--- config.mk ---
export PLATFORM = ihp-sg13g2
export DESIGN_NAME = multiword_add_sub_sequencer
export DESIGN_NICKNAME = d
export VERILOG_FILES = /design/src/rtl/adder_seq_pkg.sv /design/src/rtl/ripple_carry_adder.sv /design/src/rtl/multiword_add_sub_sequencer.sv
export SDC_FILE = /design/constraint.sdc
export NUM_CORES = 1
export LEC_CHECK = 0
export CAP_MARGIN = 20
export CORE_MARGIN = 25
export CORE_UTILIZATION = 35
export DETAILED_ROUTE_END_ITERATION = 16
export DONT_BUFFER_PORTS = 1
export GPL_ROUTABILITY_DRIVEN = 0
export PLACE_DENSITY = 0.58
export RECOVER_POWER = 50
export SETUP_SLACK_MARGIN = 0.4
export SLEW_MARGIN = 25
export SYNTH_ARGS = -nofsm -noshare
export SYNTH_HDL_FRONTEND = slang
export SYNTH_SLANG_ARGS = --single-unit
--- constraint.sdc ---
create_clock -name CLK -period 2.8 [get_ports CLK]
set_input_delay 0.7 -clock CLK [delete_from_list [all_inputs] [get_ports CLK]]
set_output_delay 0.7 -clock CLK [all_outputs]
set_load 0.05 [all_outputs]
--- src/rtl/adder_seq_pkg.sv ---
// Shared types and helpers for the multi-word add/subtract sequencer.
package adder_seq_pkg;

  typedef enum logic {
    IDLE = 1'b0,
    RUN  = 1'b1
  } state_t;

  localparam logic OP_ADD = 1'b0;
  localparam logic OP_SUB = 1'b1;

  // The word index needs at least one bit even for single-word operations.
  function automatic int cnt_width(input int words);
    return (words <= 1) ? 1 : $clog2(words);
  endfunction

endpackage

--- src/rtl/ripple_carry_adder.sv ---
// Combinational ripple-carry adder with carry-out and optional signed-overflow output.
module ripple_carry_adder #(
  parameter int DATA_WIDTH     = 8,
  parameter bit OVERFLOW_LOGIC = 1'b1
) (
  input  logic [DATA_WIDTH-1:0] i_a,
  input  logic [DATA_WIDTH-1:0] i_b,
  input  logic                  i_cin,
  output logic [DATA_WIDTH-1:0] o_s,
  output logic                  o_cf,
  output logic                  o_of
);

  logic [DATA_WIDTH:0] w_c;

  assign w_c[0] = i_cin;

  genvar k;
  generate
    for (k = 0; k < DATA_WIDTH; k++) begin : g_bit
      assign o_s[k]   = i_a[k] ^ i_b[k] ^ w_c[k];
      assign w_c[k+1] = (i_a[k] & i_b[k]) | (w_c[k] & (i_a[k] ^ i_b[k]));
    end
  endgenerate

  assign o_cf = w_c[DATA_WIDTH];

  // Signed overflow is the disagreement between the carries into and out of the MSB.
  generate
    if (OVERFLOW_LOGIC) begin : g_of
      assign o_of = w_c[DATA_WIDTH] ^ w_c[DATA_WIDTH-1];
    end else begin : g_no_of
      assign o_of = 1'b0;
    end
  endgenerate

endmodule

--- src/rtl/multiword_add_sub_sequencer.sv ---
// Streams multi-word add/subtract operands, LSW first, through one ripple-carry stage.
// Define ZERO_FLAG_EN to add the whole-result zero flag output OUT_ZF.
module multiword_add_sub_sequencer
  import adder_seq_pkg::*;
#(
  parameter int DATA_WIDTH = 8,
  parameter int WORD_COUNT = 4
) (
  input  logic                  CLK,
  input  logic                  RST_N,
  input  logic                  ABORT,
  input  logic                  IN_VALID,
  output logic                  IN_READY,
  input  logic [DATA_WIDTH-1:0] IN_A,
  input  logic [DATA_WIDTH-1:0] IN_B,
  input  logic                  IN_OP,
  output logic                  OUT_VALID,
  input  logic                  OUT_READY,
  output logic [DATA_WIDTH-1:0] OUT_S,
  output logic                  OUT_LAST,
  output logic                  OUT_CF,
  output logic                  OUT_OF,
`ifdef ZERO_FLAG_EN
  output logic                  OUT_ZF,
`endif
  output logic                  BUSY
);

  localparam int             CW       = cnt_width(WORD_COUNT);
  localparam logic [CW-1:0]  LAST_IDX = CW'(WORD_COUNT - 1);

  state_t                r_state;
  logic [CW-1:0]         r_idx;
  logic                  r_op;
  logic                  r_carry;
  logic                  r_outValid;
  logic [DATA_WIDTH-1:0] r_outS;
  logic                  r_outLast;
  logic                  r_cf;
  logic                  r_of;

  logic                  w_inHs;
  logic                  w_outHs;
  logic                  w_first;
  logic                  w_last;
  logic                  w_op;
  logic                  w_cin;
  logic [DATA_WIDTH-1:0] w_b;
  logic [DATA_WIDTH-1:0] w_s;
  logic                  w_cf;
  logic                  w_of;

  assign IN_READY = !ABORT && (!r_outValid || OUT_READY);
  assign w_inHs   = IN_VALID && IN_READY;
  assign w_outHs  = r_outValid && OUT_READY;
  assign w_first  = (r_idx == '0);
  assign w_last   = (r_idx == LAST_IDX);

  // The first word supplies the operation directly; later words reuse the latched one.
  assign w_op  = w_first ? IN_OP : r_op;
  assign w_cin = w_first ? IN_OP : r_carry;
  assign w_b   = IN_B ^ {DATA_WIDTH{w_op == OP_SUB}};

  ripple_carry_adder #(
    .DATA_WIDTH     (DATA_WIDTH),
    .OVERFLOW_LOGIC (1'b1)
  ) u_adder (
    .i_a   (IN_A),
    .i_b   (w_b),
    .i_cin (w_cin),
    .o_s   (w_s),
    .o_cf  (w_cf),
    .o_of  (w_of)
  );

  // RUN persists until the final result word is consumed, unless a new word arrives.
  always_ff @(posedge CLK or negedge RST_N) begin
    if (!RST_N) begin
      r_state <= IDLE;
    end else if (ABORT) begin
      r_state <= IDLE;
    end else if (w_inHs) begin
      r_state <= RUN;
    end else if (w_outHs && r_outLast) begin
      r_state <= IDLE;
    end
  end

  always_ff @(posedge CLK or negedge RST_N) begin
    if (!RST_N) begin
      r_idx      <= '0;
      r_op       <= OP_ADD;
      r_carry    <= 1'b0;
      r_outValid <= 1'b0;
      r_outS     <= '0;
      r_outLast  <= 1'b0;
      r_cf       <= 1'b0;
      r_of       <= 1'b0;
    end else if (ABORT) begin
      r_idx      <= '0;
      r_carry    <= 1'b0;
      r_outValid <= 1'b0;
      r_outLast  <= 1'b0;
      r_cf       <= 1'b0;
      r_of       <= 1'b0;
    end else if (w_inHs) begin
      r_idx      <= w_last ? '0 : r_idx + CW'(1);
      if (w_first) begin
        r_op <= IN_OP;
      end
      r_carry    <= w_cf;
      r_outValid <= 1'b1;
      r_outS     <= w_s;
      r_outLast  <= w_last;
      r_cf       <= w_last & w_cf;
      r_of       <= w_last & w_of;
    end else if (w_outHs) begin
      r_outValid <= 1'b0;
      r_outLast  <= 1'b0;
      r_cf       <= 1'b0;
      r_of       <= 1'b0;
    end
  end

`ifdef ZERO_FLAG_EN
  logic r_zacc;
  logic r_zf;
  logic w_zaccNext;

  // The accumulator restarts at the first word so no earlier operation leaks in.
  assign w_zaccNext = (w_first || r_zacc) && (w_s == '0);

  always_ff @(posedge CLK or negedge RST_N) begin
    if (!RST_N) begin
      r_zacc <= 1'b0;
      r_zf   <= 1'b0;
    end else if (ABORT) begin
      r_zacc <= 1'b0;
      r_zf   <= 1'b0;
    end else if (w_inHs) begin
      r_zacc <= w_zaccNext;
      r_zf   <= w_last & w_zaccNext;
    end else if (w_outHs) begin
      r_zf   <= 1'b0;
    end
  end

  assign OUT_ZF = r_zf;
`endif

  assign OUT_VALID = r_outValid;
  assign OUT_S     = r_outS;
  assign OUT_LAST  = r_outLast;
  assign OUT_CF    = r_cf;
  assign OUT_OF    = r_of;
  assign BUSY      = (r_state == RUN);

endmodule
==> flow_summary.toml <==
[routing]
firstDrtPassIters = 4
first_iter_violations = 52
via_per_inst = 6.60
vias = 1387
routed_wirelength_um = 5420
drc = 0
final_antenna_net_count = 0
routedWlPerCell_um = 25.8

[sta]
worst_slew_pin_slew_ps = 439
slew_headroom_pct = 82.5
layout_setup_ws_ps = 562
finalSetupTns_ps = 0
period_needed_ps = 2240
rsz0062_at_grt = "false"
finalCritPeriodShare_pct = 79.9
report.final.slew_viol_count = 0
drv_fanout = 0
max_freq_mhz = 447
finalHoldViolations = 0
setup-violations-final = 0
fin_skew_ps = 5.31

[clock_tree]
cts_buffers = 5
cts_resized = 0
root_buffer = "buf_4"
clkTransAtPathRegs_ps = 40
clockBufferDepth = 2
clock_latency_ps = 190
htreeDepth = 2
cts.sink_count = 17
cts_tree = "built"
hold_buffers = 0

[setup_path]
cp-end-kind = "flop"
path_delay_family = "compound AO/OA/AOI/OAI gates"
worstRegToRegCells = 10
crit-reg2reg-capture = "OUT_S[6]$_DFFE_PN0P_"
crit_start = "IN_B[0]"
critPathKind = "input pin to flop"
crit_slowest_cell = "and4_1"
cp_max_fo = 7
r2r_slack_ps = 750
worstSetupEndpoint = "OUT_S[6]$_DFFE_PN0P_"
worstPathCellList = "nand2b_1 -> a221oi_1 -> a221oi_1 -> o21ai_1 -> and4_1 -> o21ai_1 -> a221oi_1 -> nand4_1 -> xnor2_1 -> o21ai_1"
path_depth = 10
max_stage_delay_ps = 250
arrival_ps = 2300
rr_startpoint = "r_idx[0]$_DFFE_PN0P_"
path_buf_inv = 0
required_ps = 2860
start_kind = "input pin"

[place]
portBuffers = 0
place_hpwl_um = 4400
dp.cells = 201
place_ws_ps = 389

[logic_synthesis]
synth.distinct_cells = 26
ys_ff_latch = 17
synth_seq_area_share_pct = 31.7
yosysWarnings = 1
synth_top_cell_area_share_pct = 31.7
syn-num-nets = 225
yosys.area.top_type = "dfrbpq_1"
syn-cell-area_um2 = 2630
synthTopCellsByArea = "dfrbpq_1, xnor2_1, nand2_1, o21ai_1, a21oi_1"
synthCells = 203
syn_area_per_cell_um2 = 13.0
synthFlopType = "dfrbpq_1"

[grt]
grt_max_degree = 18
track_usage_pct = 4.09
grt_pass1_vias = 1346
antenna_found_initial = 0
overflow = 0
grt_first_pass_wirelength_um = 8370

[power]
leakage_uw = 0.279
power.density_nw_per_um2 = 292
ir_worst_vdd_mv = 1.20

[floorplan]
start_util_pct = 36.8
die_x_um = 137
taps = 0
chipHeight_um = 137
core-area_um2 = 7150
rows = 22
die_area_um2 = 18700
pin_count = 36

[min_path]
hold_path_depth = 2
worstHoldStart = "r_carry$_DFFE_PN0P_"
hold_path.class = "flop to flop"

[run]
maxCapViolations = 0

[final_layout]
num-fill-cells = 498
stdcell_count = 210
num_antenna_cells = 0
multiInputGateArea_um2 = 1670
synthToLayoutAreaGrowth_pct = 3.03
nNetsFinal = 231
regArea_um2 = 833
drive_above_1_share_pct = 2.38

[outcome]
status = "complete, no violations"
metrics by stage:
stage | hold WS, ps | util (%) | power (µW) | cell area [µm²]
4_1_cts | 338 | 37.8 | 799 | 2700
2_1_floorplan | 301 | - | 629 | 2630
6_report | 340 | 37.9 | 792 | 2710
3_3_place_gp | 327 | 36.6 | 668 | 2610
5_1_grt | 369 | 37.9 | 840 | 2710
3_5_place_dp | 328 | 36.6 | 669 | 2610
per-layer routing:
metal | wire [µm] | track usage [%]
Metal2 | 2920 | 10.7
Metal3 | 2400 | 6.22
Metal4 | 99 | 0
Metal5 | 0 | 0
flip-flops by register name, indices dropped and copies added (netlist names):
signal and cells:
OUT_S 8, r_idx 2, BUSY 1, OUT_CF 1, OUT_LAST 1, OUT_OF 1, OUT_VALID 1, r_carry 1
r_op 1
synthesized netlist by cell type, types with 4 or more instances:
cell type,n
nand2_1,29
o21ai_1,22
nor2_1,20
xnor2_1,19
a21oi_1,18
dfrbpq_1,17
inv_1,13
a221oi_1,8
nand3_1,7
buf_1,6
or2_1,6
a21o_1,5
nand2b_1,5
xor2_1,5
nand4_1,4
cell families (layout without fill, tap and decap cells):
kind of cell    after synthesis  count (layout)  synth area share (%)
compound gates               54              54                  21.0
buf+inv                      20              27                  4.69
mux                           3               3                  2.07
xor+xnor                     24              24                  13.2
simple gates                 85              85                  27.3
flops                        17              17                  31.7
worst reg2reg max path, stage by stage, from the launching register on:
cell and delay, ps:
dfrbpq_1 210, nor2_1 170, mux2_1 270, o21ai_1 150
nand3b_1 160, and4_1 170, o21ai_1 280, a21o_1 180
nand4_1 120, xnor2_1 130, o21ai_1 80
what timing repair did:
| item | 4_1_cts | 5_1_grt |
|---|---|---|
| setup endpoints to repair | 0 | 2 |
| hold endpoints to repair | 0 | 0 |
| setup buffers | 0 | 1 |
where the power goes:
part	internal [µW]	switching (µW)	total, µW
Combinational	81.4	99.7	181
Sequential	390	90.4	481
Clock	68.8	61.4	130
worst min path at each step:
stage and endpoint:
6_report r_carry$_DFFE_PN0P_, 2_1_floorplan r_carry$_DFFE_PN0P_, 3_5_place_dp r_carry$_DFFE_PN0P_, 4_1_cts r_carry$_DFFE_PN0P_, 3_3_place_gp r_carry$_DFFE_PN0P_, 5_1_grt r_carry$_DFFE_PN0P_
cell usage in the layout, fill, tap and decap left out, types with 3 or more instances in the layout:
cell type	count
a21o_1	5
nand3_1	7
o21ai_1	22
buf_1	6
a221oi_1	8
dfrbpq_1	17
nand2_1	29
nand3b_1	3
xnor2_1	19
a21oi_1	18
inv_1	16
buf_4	5
nor2_1	20
nand4_1	4
nand2b_1	5
mux2_1	3
nor3_1	3
xor2_1	5
or2_1	6
cell type report:
type	instances	share of cell area (%)
repair buffers	6	1.61
clock inverters	3	0.602
inverters	13	2.61
multi-input cells	166	61.8
clock buffers	5	2.68
flip-flops and latches	17	30.7
(Power assumes the default switching activity.)
